### src/rtl/sdram_burst_scheduler.sv
// sdram_burst_scheduler
// Arbitrates SDRAM frame-buffer bursts between one write FIFO (decoded YCbCr), two read FIFOs
// (odd/even field for VGA) and periodic refresh. Owns the per-port linear address pointers with
// base/max wrap, and hands one command at a time to the SDRAM command engine.
//
// Ports:
//   clk_i, reset_i              clock, synchronous active-high reset
//   load_i                      reload all address pointers to their bases
//   wr_level_i                  words held in write FIFO
//   rd1_level_i, rd2_level_i    words held in odd/even-field read FIFOs
//   rd1_en_i, rd2_en_i          read port enables
//   cmd_valid_o / cmd_ready_i   command handshake
//   cmd_type_o                  00 write, 01 read, 10 refresh
//   cmd_port_o                  0 write, 1 rd1, 2 rd2, 3 refresh
//   cmd_addr_o, cmd_len_o       burst start word address and length
//   cmd_done_i                  one-cycle pulse: accepted command completed
//   busy_o                      FSM not idle
//   refresh_overdue_o           sticky: refresh period expired with a refresh still pending
module sdram_burst_scheduler #(
  parameter int unsigned ADDR_W     = 23,
  parameter int unsigned LEN_W      = 9,
  parameter int unsigned BURST_LEN  = 128,
  parameter int unsigned REF_PERIOD = 1562,
  parameter int unsigned WR_BASE    = 0,
  parameter int unsigned WR_MAX     = 324480,
  parameter int unsigned RD1_BASE   = 8320,
  parameter int unsigned RD1_MAX    = 161920,
  parameter int unsigned RD2_BASE   = 170880,
  parameter int unsigned RD2_MAX    = 324480
) (
  input  logic              clk_i,
  input  logic              reset_i,
  input  logic              load_i,
  input  logic [LEN_W-1:0]  wr_level_i,
  input  logic [LEN_W-1:0]  rd1_level_i,
  input  logic [LEN_W-1:0]  rd2_level_i,
  input  logic              rd1_en_i,
  input  logic              rd2_en_i,
  output logic              cmd_valid_o,
  input  logic              cmd_ready_i,
  output logic [1:0]        cmd_type_o,
  output logic [1:0]        cmd_port_o,
  output logic [ADDR_W-1:0] cmd_addr_o,
  output logic [LEN_W-1:0]  cmd_len_o,
  input  logic              cmd_done_i,
  output logic              busy_o,
  output logic              refresh_overdue_o
);

  localparam int unsigned RefW = $clog2(REF_PERIOD) + 1;
  localparam logic [1:0] PortWr  = 2'd0;
  localparam logic [1:0] PortRd1 = 2'd1;
  localparam logic [1:0] PortRd2 = 2'd2;
  localparam logic [1:0] PortRef = 2'd3;
  localparam logic [1:0] TypeWr  = 2'b00;
  localparam logic [1:0] TypeRd  = 2'b01;
  localparam logic [1:0] TypeRef = 2'b10;

  // One extra bit so pointer + length never overflows silently.
  typedef logic [ADDR_W:0] addr_ext_t;
  typedef enum logic [1:0] {StIdle, StIssue, StWaitDone} state_e;

  function automatic addr_ext_t base_of(input logic [1:0] p);
    case (p)
      PortWr:  base_of = addr_ext_t'(WR_BASE);
      PortRd1: base_of = addr_ext_t'(RD1_BASE);
      default: base_of = addr_ext_t'(RD2_BASE);
    endcase
  endfunction

  function automatic addr_ext_t max_of(input logic [1:0] p);
    case (p)
      PortWr:  max_of = addr_ext_t'(WR_MAX);
      PortRd1: max_of = addr_ext_t'(RD1_MAX);
      default: max_of = addr_ext_t'(RD2_MAX);
    endcase
  endfunction

  state_e            state_q, state_d;
  logic [1:0]        rr_q, rr_d;
  logic [ADDR_W-1:0] ptr_q [3];
  logic [ADDR_W-1:0] ptr_d [3];
  logic [ADDR_W-1:0] ptr_cur [3];
  logic [RefW-1:0]   ref_cnt_q, ref_cnt_d;
  logic              ref_pend_q, ref_pend_d;
  logic              overdue_q, overdue_d;
  logic              load_pend_q, load_pend_d;
  logic              cmd_valid_q, cmd_valid_d;
  logic [1:0]        cmd_type_q, cmd_type_d;
  logic [1:0]        cmd_port_q, cmd_port_d;
  logic [ADDR_W-1:0] cmd_addr_q, cmd_addr_d;
  logic [LEN_W-1:0]  cmd_len_q, cmd_len_d;

  logic [2:0]        req;
  logic              grant_found;
  logic [1:0]        grant_port;
  logic [1:0]        rr_idx;
  logic [ADDR_W-1:0] grant_addr;
  addr_ext_t         grant_rem;
  logic [LEN_W-1:0]  grant_len;
  addr_ext_t         adv_sum;
  logic [ADDR_W-1:0] adv_ptr;

  assign req[0] = 32'(wr_level_i) >= BURST_LEN;
  assign req[1] = rd1_en_i && (32'(rd1_level_i) < BURST_LEN);
  assign req[2] = rd2_en_i && (32'(rd2_level_i) < BURST_LEN);

  // A load seen in idle takes effect on this edge, so any grant made now starts from the base.
  always_comb begin
    for (int unsigned p = 0; p < 3; p++) begin
      ptr_cur[p] = (state_q == StIdle && load_i) ? ADDR_W'(base_of(2'(p))) : ptr_q[p];
    end
  end

  // Round-robin search starts at the port after the last granted one.
  always_comb begin
    grant_found = 1'b0;
    grant_port  = PortWr;
    rr_idx      = PortWr;
    for (int unsigned k = 1; k <= 3; k++) begin
      rr_idx = 2'((32'(rr_q) + k) % 3);
      if (!grant_found && req[rr_idx]) begin
        grant_found = 1'b1;
        grant_port  = rr_idx;
      end
    end
    unique case (grant_port)
      PortRd1: grant_addr = ptr_cur[1];
      PortRd2: grant_addr = ptr_cur[2];
      default: grant_addr = ptr_cur[0];
    endcase
    grant_rem = max_of(grant_port) - {1'b0, grant_addr};
    grant_len = (grant_rem < addr_ext_t'(BURST_LEN)) ? LEN_W'(grant_rem) : LEN_W'(BURST_LEN);
  end

  // The issued address is the port pointer at grant time, so it seeds the advance.
  always_comb begin
    adv_sum = {1'b0, cmd_addr_q} + addr_ext_t'(cmd_len_q);
    adv_ptr = (adv_sum >= max_of(cmd_port_q)) ? ADDR_W'(base_of(cmd_port_q))
                                              : ADDR_W'(adv_sum);
  end

  always_comb begin
    ref_cnt_d  = ref_cnt_q - 1'b1;
    ref_pend_d = ref_pend_q;
    overdue_d  = overdue_q;
    if (ref_cnt_q == '0) begin
      ref_cnt_d  = RefW'(REF_PERIOD - 1);
      ref_pend_d = 1'b1;
      if (ref_pend_q) overdue_d = 1'b1;
    end else if (state_q == StIssue && cmd_ready_i && cmd_port_q == PortRef) begin
      ref_pend_d = 1'b0;
    end
  end

  always_comb begin
    state_d     = state_q;
    rr_d        = rr_q;
    ptr_d       = ptr_q;
    load_pend_d = load_pend_q;
    cmd_valid_d = cmd_valid_q;
    cmd_type_d  = cmd_type_q;
    cmd_port_d  = cmd_port_q;
    cmd_addr_d  = cmd_addr_q;
    cmd_len_d   = cmd_len_q;
    unique case (state_q)
      StIdle: begin
        ptr_d = ptr_cur;
        if (ref_pend_q) begin
          cmd_valid_d = 1'b1;
          cmd_type_d  = TypeRef;
          cmd_port_d  = PortRef;
          cmd_addr_d  = '0;
          cmd_len_d   = '0;
          state_d     = StIssue;
        end else if (grant_found) begin
          cmd_valid_d = 1'b1;
          cmd_type_d  = (grant_port == PortWr) ? TypeWr : TypeRd;
          cmd_port_d  = grant_port;
          cmd_addr_d  = grant_addr;
          cmd_len_d   = grant_len;
          state_d     = StIssue;
        end
      end
      StIssue: begin
        if (load_i) load_pend_d = 1'b1;
        if (cmd_ready_i) begin
          cmd_valid_d = 1'b0;
          state_d     = StWaitDone;
          if (cmd_port_q != PortRef) rr_d = cmd_port_q;
        end
      end
      StWaitDone: begin
        if (load_i) load_pend_d = 1'b1;
        if (cmd_done_i) begin
          state_d = StIdle;
          if (load_pend_q || load_i) begin
            // Pending reload wins over the completing burst's advance.
            for (int unsigned p = 0; p < 3; p++) ptr_d[p] = ADDR_W'(base_of(2'(p)));
            load_pend_d = 1'b0;
          end else begin
            for (int unsigned p = 0; p < 3; p++) begin
              if (cmd_port_q == 2'(p)) ptr_d[p] = adv_ptr;
            end
          end
        end
      end
      default: state_d = StIdle;
    endcase
  end

  always_ff @(posedge clk_i) begin
    if (reset_i) begin
      state_q     <= StIdle;
      rr_q        <= PortWr;
      for (int unsigned p = 0; p < 3; p++) ptr_q[p] <= ADDR_W'(base_of(2'(p)));
      ref_cnt_q   <= RefW'(REF_PERIOD - 1);
      ref_pend_q  <= 1'b0;
      overdue_q   <= 1'b0;
      load_pend_q <= 1'b0;
      cmd_valid_q <= 1'b0;
      cmd_type_q  <= '0;
      cmd_port_q  <= '0;
      cmd_addr_q  <= '0;
      cmd_len_q   <= '0;
    end else begin
      state_q     <= state_d;
      rr_q        <= rr_d;
      ptr_q       <= ptr_d;
      ref_cnt_q   <= ref_cnt_d;
      ref_pend_q  <= ref_pend_d;
      overdue_q   <= overdue_d;
      load_pend_q <= load_pend_d;
      cmd_valid_q <= cmd_valid_d;
      cmd_type_q  <= cmd_type_d;
      cmd_port_q  <= cmd_port_d;
      cmd_addr_q  <= cmd_addr_d;
      cmd_len_q   <= cmd_len_d;
    end
  end

  assign cmd_valid_o       = cmd_valid_q;
  assign cmd_type_o        = cmd_type_q;
  assign cmd_port_o        = cmd_port_q;
  assign cmd_addr_o        = cmd_addr_q;
  assign cmd_len_o         = cmd_len_q;
  assign busy_o            = (state_q != StIdle);
  assign refresh_overdue_o = overdue_q;

endmodule

### config.mk
export PLATFORM = ihp-sg13g2
export DESIGN_NAME = sdram_burst_scheduler
export DESIGN_NICKNAME = d
export VERILOG_FILES = /design/src/rtl/sdram_burst_scheduler.sv
export SDC_FILE = /design/constraint.sdc
export NUM_CORES = 1
export LEC_CHECK = 0
export ABC_AREA = 1
export BUFFER_PORTS_ARGS = -buffer_cell sg13g2_buf_2
export CAP_MARGIN = 20
export CORE_MARGIN = 30
export CORE_UTILIZATION = 56
export CTS_CLUSTER_DIAMETER = 200
export DETAILED_ROUTE_END_ITERATION = 6
export PLACE_DENSITY = 0.73
export SLEW_MARGIN = 15
export SYNTH_ARGS = -nofsm -noshare
export SYNTH_HDL_FRONTEND = slang
export SYNTH_SLANG_ARGS = --single-unit
### constraint.sdc
create_clock -name clk_i -period 5.25 [get_ports clk_i]
set_input_delay 0.525 -clock clk_i [delete_from_list [all_inputs] [get_ports clk_i]]
set_output_delay 0.525 -clock clk_i [all_outputs]
set_load 0.005 [all_outputs]
; ---- After elaboration in Yosys (flattened, before gate mapping)
; Cells that the tools add are included.
[classes]
magnitude_cmp = 8
eq_ne = 14
n_reduce_logical = 29
n_addsub = 6
n_div = 3
muxes = 51
bitwise = 0
shifts = 0
n_mul = 0
[op_table]
columns = cell, count
row1 = 2-to-1 mux 23 bit, 9
row2 = 2-to-1 mux 69 bit, 2
row3 = one-hot mux 69 bit (2 select lines), 1
row4 = remainder unit 32 x 2 -> 32 bit (second input constant), 3
row5 = one-hot mux 23 bit (2 select lines), 1
row6 = 2-to-1 mux 19 bit, 2
row7 = one-hot mux 18 bit (2 select lines), 1
row8 = 2-to-1 mux 9 bit, 3
row9 = adder 23 x 9 -> 24 bit, 1
row10 = >= comparator 24 bit, 1
row11 = < comparator 24 x 8 -> 1 bit (second input constant), 1
row12 = subtractor 24 x 23 -> 24 bit, 1
row13 = 2-to-1 mux 2 bit, 11
row14 = < comparator 9 x 8 -> 1 bit (second input constant), 2
row15 = AND reduction 3 bit, 6
row16 = 2-to-1 mux 1 bit, 15
row17 = logical NOT 12 bit, 1
row18 = != test 3 bit (second input constant), 4
row19 = nonzero test 2 bit, 6
row20 = subtractor 12 x 1 -> 12 bit (second input constant), 1
row21 = >= comparator 9 x 8 -> 1 bit (second input constant), 1
row22 = < comparator 2 x 3 -> 1 bit (second input constant), 3
row23 = == test 2 bit (second input constant), 4
row24 = logical AND 1 bit, 7
row25 = 12 further kinds, 24
[totals]
latchBits = 0
memories = 0
in_bits = 34
regBits = 125
output_inout_bits = 39
mem_bits_ro = 0
ramBits = 0

; ---- Logic depth before layout (Yosys ltp)
; Gate-level depths: netlist of run 1.
[depth]
ltp_word = 18
depth_mapped = 30
ltp_nobuf = 29

; ---- Worst setup path before layout of run 1
; OpenSTA, ideal clock, no wires.
[synth_timing]
path_type = input -> register
from = input rd1_en_i
to = register cmd_len_q[0] (netlist: cmd_len_o[0])
cell_stages = 24
setup_ps = 126
path_slack_ps = 2787
path_buffers = 1
t_required_ps = 5124
arrival_ps = 2337
cell_sequence = inv_1 > nor3_1 > nand2_1 > nand3_1 > nand2b_1 > nor2_1 > nor3_2 > buf_4 > nor2_1 > nor2_1 > nand2_1 > nor2_2 > nand3_1 > nor2_2 > nand3_1 > nand2_2 > nand2_1 > nand2b_1 > nand2_1 > nand2_1 > nand2_1 > a21oi_2 > nand3_1 > a21oi_1
[synth_via]
elab_chain_len = 17
elab_cells_between_ends = 28
cone_classes = add/sub (1) / order compare (1) / eq/ne (2) / mux (17) / reduce/logical (7)
[synth_lines]
columns = item, line
row1 = start: declaration, 37  ; input logic rd1_en_i,
row2 = logical AND 1 bit (*), 105  ; assign req[1] = rd1_en_i && (32'(rd1_level_i) < BURST_LEN);
row3 = binary-select mux 1 bit (select 2 bit), 122  ; if (!grant_found && req[rr_idx]) begin
row4 = 2-to-1 mux 1 bit (not written as such), 122
row5 = 2-to-1 mux 1 bit, 122
row6 = logical NOT 1 bit, 122
row7 = logical AND 1 bit, 122
row8 = 2-to-1 mux 1 bit, 122
row9 = logical NOT 1 bit, 122
row10 = logical AND 1 bit, 122
row11 = 2-to-1 mux 2 bit, 122
row12 = == test 2 bit / == test 2 x 1 -> 1 bit (equally long branches), "127, 72"
row13 = one-hot mux 23 bit (2 select lines) / 2-to-1 mux 19 bit (equally long branches), "127, 72"
row14 = subtractor 24 x 23 -> 24 bit, 132  ; grant_rem = max_of(grant_port) - {1'b0, grant_addr};
row15 = < comparator 24 x 8 -> 1 bit, 133  ; grant_len = (grant_rem < addr_ext_t'(BURST_LEN)) ? LEN_W'(grant_rem) : LEN_W'(BURST_LEN);
row16 = 2-to-1 mux 9 bit, 133
row17 = 2-to-1 mux 9 bit, 176  ; end else if (grant_found) begin
row18 = 2-to-1 mux 9 bit, 169  ; if (ref_pend_q) begin
row19 = end signal: assignment, 238  ; cmd_len_q <= cmd_len_d;
row20 = end: declaration, 92  ; logic [LEN_W-1:0] cmd_len_q, cmd_len_d;
; Every way passes the cells marked *; elsewhere a longest branch is shown, timed or not. The select of a mux whose other input is x is not followed.
; A chain may end at the register's enable or synchronous reset.

; ---- Worst setup path in the final report of run 1
[layout_timing]
from = register cmd_addr_q[0] (netlist: cmd_addr_o[0])
to = register ptr_q[26] in the netlist's numbering
[layout_via]
elab_chain_len = 7
[layout_lines]
columns = item, line
row1 = start: declaration, 91  ; logic [ADDR_W-1:0] cmd_addr_q, cmd_addr_d;
row2 = start signal: assignment, 237  ; cmd_addr_q <= cmd_addr_d;
row3 = adder 23 x 9 -> 24 bit (*), 138  ; adv_sum = {1'b0, cmd_addr_q} + addr_ext_t'(cmd_len_q);
row4 = >= comparator 24 bit, 139  ; adv_ptr = (adv_sum >= max_of(cmd_port_q)) ? ADDR_W'(base_of(cmd_port_q))
row5 = 2-to-1 mux 23 bit (*), 139
row6 = 2-to-1 mux 23 bit (*), 203  ; if (cmd_port_q == 2'(p)) ptr_d[p] = adv_ptr;
row7 = 2-to-1 mux 69 bit (*), 197  ; if (load_pend_q || load_i) begin
row8 = 2-to-1 mux 69 bit (*), 195  ; if (cmd_done_i) begin
row9 = one-hot mux 69 bit (2 select lines) (*), 166  ; unique case (state_q)
row10 = end signal: assignment, 229  ; ptr_q <= ptr_d;
row11 = end: declaration, 81  ; logic [ADDR_W-1:0] ptr_q [3];
; Marks and branches as above.

==> flow_summary.json, run 1 <==
{
  "num_antenna_cells": 0,
  "ctsResizeCount": 0,
  "critPathMostFrequentCell": "nand3_1",
  "cts_tree": "done",
  "clockRootBuffer": "buf_8",
  "grt_pass1_wl_mm": 46.7,
  "die_w_um": 216,
  "grt_usage_pct": 8.37,
  "syn-instance-count": 1053,
  "grt_max_degree": 17,
  "synthXorXnorAreaFrac_pct": 0.847,
  "ys_seq_elements": 124,
  "reg2reg_slack_ns": 2.13,
  "worst_slew_pin_slew_ns": 0.522,
  "synth_compound_area_share_pct": 16.1,
  "whs_ns": 0.276,
  "clock_latency_ns": 0.36,
  "tap_cells": 0,
  "final_area_um2": 16700,
  "p_per_area_nw_per_um2": 183,
  "start_kind": "register",
  "syn2layout_area_growth_pct": 21.7,
  "cts_buffers": 49,
  "setup-violations-final": 0,
  "fin_setup_tns_ns": 0,
  "dieArea_um2": 46900,
  "status": "finished, violations left",
  "synth_comb_area_leader": "simple AND/OR/NAND/NOR gates",
  "cts_sinks": 124,
  "fin_crit_ns": 3.12,
  "fillers": 1246,
  "avgSynthCellArea_um2": 13.0,
  "hold_violations": 0,
  "cpMaxStageDelayCell": "nor3_2",
  "portBuffers": 50,
  "hpwl_mm": 23.0,
  "dp.cells": 1245,
  "vias": 7408,
  "cts_setup_buffers": 0,
  "ios": 73,
  "postRouteAntennaNets": 0,
  "die_h_um": 216,
  "end_kind": "register",
  "firstDrtPassIters": 4,
  "fp.coreArea_um2": 24200,
  "wirelength_mm": 29.6,
  "fin_crit_sh_pct": 59.4,
  "slew_viol_final": 0,
  "path_clk_slew_ns": 0.02,
  "yosys.area_share.simple_pct": 30.6,
  "slew_headroom_pct": 79.2,
  "max-cap-violations": 0,
  "seq_area_frac_synth_pct": 44.3,
  "hold_class": "reg -> reg",
  "overflow": 0,
  "netlist_area_um2": 13700,
  "peakVddDrop_v": 0.00603,
  "hold_buffers": 0,
  "fmax_ghz": 0.321,
  "drtIter0Drc": 353,
  "clockBufferDepth": 3,
  "post_dp_cell_area_um2": 15200,
  "skew_ns": 0.00440,
  "crit_type": "reg -> reg",
  "htree_num_levels": 5,
  "drv_fanout": 1,
  "rows": 41,
  "synth.mux.area_fraction_pct": 0,
  "p_leak_nw": 554,
  "synthDistinctLibCells": 31,
  "fin_nets": 1330,
  "worst_path_largest_cell_delay_ns": 0.29,
  "initial_core_util_pct": 56.7,
  "crit_fanout": 8,
  "final_cells": 1298,
  "cp.arrival_ns": 3.35,
  "ys_warn_count": 1,
  "drc_errors": 0,
  "final_layout_size_suffix_gt1_share_pct": 10.1,
  "gp_congestion": 0.512,
  "first_global_vias": 7404,
  "rsz0062_at_grt": "false",
  "violations": "max-fanout violations",
  "routedWlPerCell_um": 22.8,
  "viasPerCell": 5.71,
  "worstPathCellList": "nand2_2 > o21ai_1 > nand2_2 > nand2_2 > nand2_2 > nand3_1 > nand3_1 > nand2_2 > nand3_1 > nand2_2 > nand3_1 > nor3_2 > nand3_1 > nand3_1 > nand3_1 > nor2_2 > nand3_1 > inv_4 > buf_1 > nand3_1 > a21oi_1",
  "required_ns": 5.48,
  "antenna_found_initial": 0
}
-- cell type report --
type | instances | area [um2] | area share, %
multi-input cells | 754 | 6520 | 39.1
flip-flops and latches | 124 | 6070 | 36.4
clock buffers | 49 | 1500 | 9.02
repair buffers | 128 | 1020 | 6.11
tie cells | 125 | 907 | 5.44
inverters | 114 | 635 | 3.81
clock inverters | 4 | 21.8 | 0.131
-- placed cells by master (no fill, tap or decap), types with 5 or more instances in the layout --
cell type and instances:
nand2_1 163, buf_16 16, nor2_1 119, buf_8 33, inv_1 114, nand3b_1 7, nor2b_1 20, buf_2 50
nor2_2 6, a21oi_1 128, a22oi_1 12, tiehi 124, nand2b_1 22, dfrbpq_1 124, xor2_1 5, o21ai_1 91
nand2_2 19, nor3_1 78, nand3_1 65, buf_1 78
-- cells in the mapped netlist --
master | number | area share (%)
nand2_1 | 163 | 8.6
a21oi_1 | 128 | 8.5
dfrbpq_1 | 124 | 44
nor2_1 | 119 | 6.3
inv_1 | 110 | 4.4
o21ai_1 | 91 | 6.0
nor3_1 | 78 | 5.2
nand3_1 | 65 | 4.3
buf_1 | 55 | 2.9
nand2b_1 | 22 | 1.5
nor2b_1 | 20 | 1.3
nand2_2 | 19 | 1.5
a22oi_1 | 12 | 0.95
nand3b_1 | 7 | 0.65
nor2_2 | 6 | 0.48
xor2_1 | 5 | 0.53
a21o_1 | 3 | 0.28
a221oi_1 | 3 | 0.32
buf_4 | 3 | 0.32
or2_1 | 3 | 0.20
xnor2_1 | 3 | 0.32
and2_1 | 2 | 0.13
inv_2 | 2 | 0.11
inv_4 | 2 | 0.16
nor3_2 | 2 | 0.24
a21oi_2 | 1 | 0.11
and3_1 | 1 | 0.093
buf_8 | 1 | 0.17
nor4_1 | 1 | 0.079
tiehi | 1 | 0.053
tielo | 1 | 0.053
-- routing by layer --
| metal | part of all wire, % | routed length (um) | GRT usage, % |
|---|---|---|---|
| Metal5 | 0.14 | 41 | 0 |
| Metal4 | 2.9 | 852 | 0 |
| Metal3 | 49 | 14400 | 14.9 |
| Metal2 | 48 | 14200 | 18.9 |
-- logic make-up (layout without fill, tap and decap cells) --
kind of cell | after synthesis | count (layout)
xor+xnor | 8 | 8
flops | 124 | 124
other cells | 2 | 125
simple gates | 508 | 508
buf+inv | 173 | 295
compound gates | 238 | 238
-- registers in the layout, summed over array words and instances, names as in the netlist --
name and cells:
ptr_q 69, cmd_addr_o 23, ref_cnt_q 12, cmd_len_o 8, cmd_port_o 2, cmd_type_o 2, rr_q 2, state_q 2
cmd_valid_o 1, load_pend_q 1, ref_pend_q 1, refresh_overdue_o 1
-- where the power goes --
part           internal, W  total [W]  switching (W)
sequential         0.00138    0.00141      0.0000363
combinational     0.000123   0.000382       0.000258
clock             0.000903    0.00127       0.000362
total              0.00240    0.00306       0.000657
-- through the flow --
step / power [W] / util [%] / worst slack, ns
floorplan: 0.00167 / - / 2.79
global placement: 0.00179 / 62.7 / 2.03
detailed placement: 0.00179 / 62.7 / 2.01
CTS: 0.00306 / 69.0 / 2.11
global route: 0.00317 / 69.0 / 1.80
finish: 0.00306 / 69.0 / 2.13
-- path summary, 6_finish.rpt --
| kind | start | end | cells past startpoint |
|---|---|---|---|
| max | cmd_addr_o[0]$_SDFFE_PP0P_ | ptr_q[26]$_SDFFE_PP0P_ | 21 |
| min | refresh_overdue_o$_SDFFE_PP0P_ | refresh_overdue_o$_SDFFE_PP0P_ | 2 |
| max reg2reg | cmd_addr_o[0]$_SDFFE_PP0P_ | ptr_q[26]$_SDFFE_PP0P_ | 21 |
| min reg2reg | refresh_overdue_o$_SDFFE_PP0P_ | refresh_overdue_o$_SDFFE_PP0P_ | 2 |
-- critical path, delay by kind of cell (launching register included) --
family          cells  cell delay, ns
flops               1            0.21
simple gates       17            2.25
compound gates      2            0.28
buf+inv             2            0.24
Power figures use the tool's default switching activity.
==> inputs of run 2 (changes only) <==
- CORE_UTILIZATION: 56 -> 54
- PLACE_DENSITY: 0.73 -> 0.74
- clock period: 5.25 -> 2.7 ns (I/O delays scaled with it)
==> run 2 against run 1 <==
The run ends with max-fanout violations, negative setup slack unresolved. Sequential cell count unchanged. Sequential power increased by 95%. Worst hold slack lost 0.16 ns. Clock-buffer cell count is the same. Critical path depth increased by 13. Highest routed layer unchanged.
==> flow_summary.json, run 2 (synthesis gave the netlist of run 1 again) <==
{
  "crit_fanout": 3,
  "viasPerCell": 5.76,
  "hold_buffers": 0,
  "worst_path_largest_cell_delay_ns": 0.20,
  "clock_latency_ns": 0.37,
  "seqPwrFrac_pct": 45.1,
  "first_global_vias": 7443,
  "layout_commonest_cell": "buf_1",
  "timing.final.ws_setup_ns": -0.120,
  "fillers": 1203,
  "final_area_um2": 18100,
  "max-cap-violations": 0,
  "power_frac_comb_pct": 14.4,
  "syn2layout_area_growth_pct": 32.4,
  "setup-violations-final": 7,
  "critPathBufInv": 30,
  "htree_num_levels": 5,
  "num_antenna_cells": 0,
  "fin_crit_ns": 2.82,
  "worst_hold_startpoint": "reset_i",
  "intPower_w": 0.00474,
  "vias": 8214,
  "hold_violations": 0,
  "path_clk_slew_ns": 0.02,
  "p_clk_share_pct": 40.5,
  "r2r-end": "ptr_q[24]$_SDFFE_PP0P_",
  "clockBufferDepth": 3,
  "dieArea_um2": 48100,
  "clockRootBuffer": "buf_8",
  "routedWlPerCell_um": 23.3,
  "p_per_area_nw_per_um2": 336,
  "crit_family": "buffers and inverters",
  "p_leak_nw": 557,
  "wirelength_mm": 33.3,
  "overflow": 0,
  "hold_class": "in -> reg",
  "drv_fanout": 1,
  "min_path_cells": 2,
  "worst_slew_pin_slew_ns": 0.411,
  "die_h_um": 219,
  "regMostFlops": "ptr_q",
  "skew_ns": 0.0135,
  "fmax_ghz": 0.355,
  "gp_congestion": 0.503,
  "final_layout_size_suffix_gt1_share_pct": 16.3,
  "required_ns": 2.94,
  "cpMaxStageDelayCell": "dfrbpq_2",
  "end_kind": "register",
  "regArea_um2": 6090,
  "cp.arrival_ns": 3.06,
  "postRouteAntennaNets": 0,
  "hold_end": "cmd_addr_o[17]$_SDFFE_PP0P_",
  "grt_pass1_wl_mm": 47.5,
  "cts_sinks": 124,
  "power_w": 0.00610,
  "mostFrequentLayoutCells": "buf_1 (176), nand2_1 (140), tiehi (124)",
  "start_kind": "register",
  "swShare_pct": 22.3,
  "drc_errors": 0,
  "fp.coreArea_um2": 25200,
  "die_w_um": 219,
  "drtIter0Drc": 497,
  "initial_core_util_pct": 54.3,
  "rsz0062_at_grt": "true",
  "slew_viol_final": 0,
  "place_ws_ns": -0.0100,
  "cts_buffers": 49,
  "post_dp_cell_area_um2": 15500,
  "rows": 42,
  "hpwl_mm": 23.7,
  "antenna_found_initial": 0,
  "multiInputGateArea_um2": 6830,
  "grt_max_degree": 17,
  "status": "finished, violations left",
  "fin_setup_tns_ns": -0.441,
  "critPathMostFrequentCell": "buf_1",
  "fin_crit_sh_pct": 104,
  "r2r-start": "cmd_len_o[0]$_SDFFE_PP0P_",
  "violations": "max-fanout violations, negative setup slack",
  "peakVddDrop_v": 0.00803,
  "crit_type": "reg -> reg",
  "tap_cells": 0,
  "portBuffers": 50,
  "reg2reg_slack_ns": -0.12,
  "r2r_cells": 34,
  "fin_nets": 1459,
  "ios": 73,
  "grt_usage_pct": 8.44,
  "largest_reg_flops": 69,
  "final_util_pct": 71.9,
  "firstDrtPassIters": 5,
  "slew_headroom_pct": 83.6,
  "p_sw_w": 0.00136,
  "cts_tree": "done"
}
-- run 2: changes by cell type in the layout (fill, tap and decap cells not counted), sizes merged --
cell	change
buf	+129
-- run 2: power by group through the flow --
stage / Sequential (W) / Clock [W] / Combinational, W
2_1_floorplan: 0.00274 / 0 / 0.000513
3_3_place_gp: 0.00276 / 0 / 0.000753
3_5_place_dp: 0.00276 / 0 / 0.000765
4_1_cts: 0.00274 / 0.00248 / 0.000769
5_1_grt: 0.00276 / 0.00258 / 0.000964
6_report: 0.00275 / 0.00247 / 0.000879
-- run 2: cell type report --
class	count	area share [%]
Multi-Input combinational cell	754	37.6
Sequential cell	124	33.5
Timing Repair Buffer	257	11.9
Clock buffer	49	8.29
Tie cell	125	5.00
Inverter	114	3.53
Clock inverter	4	0.120
-- run 2: how the worst max path moves through the flow --
stage / cells after the start / slack, ns / start / endpoint
after floorplan: 25 / 0.49 / cmd_addr_o[0]$_SDFFE_PP0P_ / ptr_q[30]$_SDFFE_PP1P_
after global placement: 22 / 0.01 / rd2_level_i[8] / cmd_len_o[3]$_SDFFE_PP0P_
after detailed placement: 23 / -0.01 / cmd_addr_o[0]$_SDFFE_PP0P_ / ptr_q[54]$_SDFFE_PP0P_
after global routing: 34 / -0.30 / cmd_len_o[0]$_SDFFE_PP0P_ / ptr_q[24]$_SDFFE_PP0P_
after CTS: 24 / 0.02 / cmd_addr_o[0]$_SDFFE_PP0P_ / ptr_q[54]$_SDFFE_PP0P_
final: 34 / -0.12 / cmd_len_o[0]$_SDFFE_PP0P_ / ptr_q[24]$_SDFFE_PP0P_
-- run 2: routing by layer --
| layer | wire [um] | global-route usage, % | up-vias |
|---|---|---|---|
| Metal1 | - | - | 4186 |
| Metal2 | 17200 | 20.7 | 3740 |
| Metal3 | 14400 | 13.7 | 286 |
| Metal4 | 1690 | 0.0908 | 2 |
| Metal5 | 11 | 0 | - |
-- run 2: metrics by stage --
stage	hold slack, ns	std cells
floorplan	0.255	1176
global placement	0.265	1280
detailed placement	0.265	1280
CTS	0.0923	1339
global route	0.0644	1427
finish	0.113	1427
-- run 2: what timing repair did --
item,in CTS,in global routing
endpoints found under the setup margin,15,64
setup buffers,6,91
hold endpoints to repair,0,0
pin swaps,1,49
resized for setup,0,83
==> inputs of run 3 (changes only) <==
- CELL_PAD_IN_SITES_DETAIL_PLACEMENT: default -> 0
- CELL_PAD_IN_SITES_GLOBAL_PLACEMENT: default -> 1
- CORE_UTILIZATION: 54 -> 42
- PLACE_DENSITY: 0.74 -> 0.75
==> run 3 against run 2 <==
The flow finishes with violations (max-fanout violations). Wire length decreased by 2.4%. First-iteration DRC count decreased by 25%. Combinational power decreased by 5.1%. Sequential power about the same. Register-to-register slack improved by 0.29 ns. Die area increased by 20%. Sequential cell count unchanged. Worst hold slack improved by 0.013 ns. Core utilization decreased by 17 points. Critical path type unchanged. Highest routed layer unchanged.
==> flow_summary.json, run 3 (synthesis gave the netlist of run 1 again) <==
{
  "portBuffers": 50,
  "route.metal3.wl_mm": 15.8,
  "clockRootBuffer": "buf_8",
  "whs_ns": 0.126,
  "clock_latency_ns": 0.37,
  "viasPerCell": 5.57,
  "crit_type": "reg -> reg",
  "drv_fanout": 1,
  "required_ns": 2.93,
  "final_layout_size_suffix_gt1_share_pct": 13.8,
  "metal2Wirelength_mm": 15.9,
  "postRouteAntennaNets": 0,
  "firstDrtPassIters": 5,
  "mostFrequentLayoutCells": "nand2_1 (154), buf_1 (126), a21oi_1 (125)",
  "peakVddDrop_v": 0.00621,
  "rows": 47,
  "syn2layout_area_growth_pct": 28.4,
  "fin_crit_ns": 2.53,
  "cts_tree": "done",
  "die_w_um": 241,
  "routedWlPerCell_um": 23.6,
  "fin_setup_tns_ns": 0,
  "grt_pass1_wl_mm": 50.1,
  "hpwl_mm": 25.5,
  "cts_sinks": 124,
  "fin_nets": 1409,
  "setup-violations-final": 0,
  "ios": 73,
  "grt_usage_pct": 7.44,
  "layout_commonest_cell": "nand2_1",
  "skew_ns": 0.00988,
  "dieArea_um2": 57900,
  "wl_metal4_um": 752,
  "htree_num_levels": 5,
  "drtIter0Drc": 375,
  "hold_violations": 0,
  "num_antenna_cells": 0,
  "final_cells": 1377,
  "slew_viol_final": 0,
  "worst_slew_pin_slew_ns": 0.476,
  "overflow": 0,
  "gp_congestion": 0.510,
  "violations": "max-fanout violations",
  "p_leak_nw": 978,
  "status": "finished, violations left",
  "max-cap-violations": 0,
  "fmax_ghz": 0.396,
  "rsz0062_at_grt": "true",
  "largest_reg_flops": 69,
  "hold_class": "in -> reg",
  "initial_core_util_pct": 42.9,
  "crit_fanout": 8,
  "final_util_pct": 55.0,
  "vias": 7664,
  "p_per_area_nw_per_um2": 345,
  "wirelength_mm": 32.5,
  "fin_crit_sh_pct": 93.6,
  "grt_max_degree": 17,
  "fp.coreArea_um2": 32000,
  "die_h_um": 241,
  "path_clk_slew_ns": 0.02,
  "drc_errors": 0,
  "antenna_found_initial": 0,
  "regMostFlops": "ptr_q",
  "slew_headroom_pct": 81.0,
  "cts_buffers": 49,
  "tap_cells": 0,
  "dp.cells": 1292,
  "start_kind": "register",
  "clockBufferDepth": 3,
  "end_kind": "register",
  "cp.arrival_ns": 2.76,
  "first_global_vias": 7672
}
run 3: worst paths after layout:
| kind | end | start | slack, ns | depth (start not counted) |
|---|---|---|---|---|
| setup reg to reg | ptr_q[51]$_SDFFE_PP0P_ | cmd_len_o[1]$_SDFFE_PP0P_ | 0.17 | 25 |
| hold / removal | state_q[0]$_SDFFE_PP0P_ | cmd_ready_i | 0.13 | 4 |
| hold reg to reg | ptr_q[65]$_SDFFE_PP0P_ | ptr_q[65]$_SDFFE_PP0P_ | 0.27 | 2 |
| setup / recovery | ptr_q[51]$_SDFFE_PP0P_ | cmd_len_o[1]$_SDFFE_PP0P_ | 0.17 | 25 |
run 3: layer usage:
layer	global-route usage [%]	vias up	share of wire, %
Metal5	0	-	0.052
Metal4	0.0898	5	2.3
Metal3	13.2	131	49
Metal1	-	4080	-
Metal2	16.8	3448	49
run 3: final cells by class:
cell class / instances / area, um2
multi-input cells: 754 / 6620
clock inverters: 4 / 21.8
inverters: 114 / 639
flip-flops and latches: 124 / 6080
repair buffers: 207 / 1810
tie cells: 125 / 907
clock buffers: 49 / 1500
fillers: 1902 / 14400
run 3: power breakdown:
group | internal, W | switching, W | total (W)
Sequential | 0.00268 | 0.0000672 | 0.00274
Clock | 0.00176 | 0.000737 | 0.00250
Combinational | 0.000293 | 0.000541 | 0.000834
run 3: through the flow:
step / setup slack (ns) / total power [W] / instance area, um2
global route: -0.0382 / 0.00630 / 17600
global placement: 0.00512 / 0.00354 / 15600
detailed placement: -0.0114 / 0.00355 / 15600
CTS: 0.0401 / 0.00605 / 17100
floorplan: 0.492 / 0.00326 / 14600
finish: 0.172 / 0.00607 / 17600
run 3: worst max-delay path, stage by stage, from the launching register on:
cell and delay (ns):
dfrbpq_2 0.19, nor2_1 0.05, o21ai_1 0.15, nand2_2 0.09, nand2_2 0.04, nand2_2 0.06, nand3_1 0.06, nand3_1 0.11
nand2_2 0.06, nand3_1 0.11, nand2_2 0.05, nand3_1 0.11, nor3_2 0.14, buf_8 0.11, buf_2 0.07, nand3_1 0.11
nand2_2 0.07, a21oi_2 0.07, nor2_2 0.07, nand3_1 0.11, buf_8 0.12, inv_4 0.06, buf_8 0.08, nand3_1 0.08
buf_4 0.10, a21oi_1 0.08
run 3: timing repair:
action,in CTS,in global routing
endpoints found under the hold margin,0,0
setup buffers,0,32
resized for setup,0,39
setup endpoints to repair,0,64
hold buffers,0,0
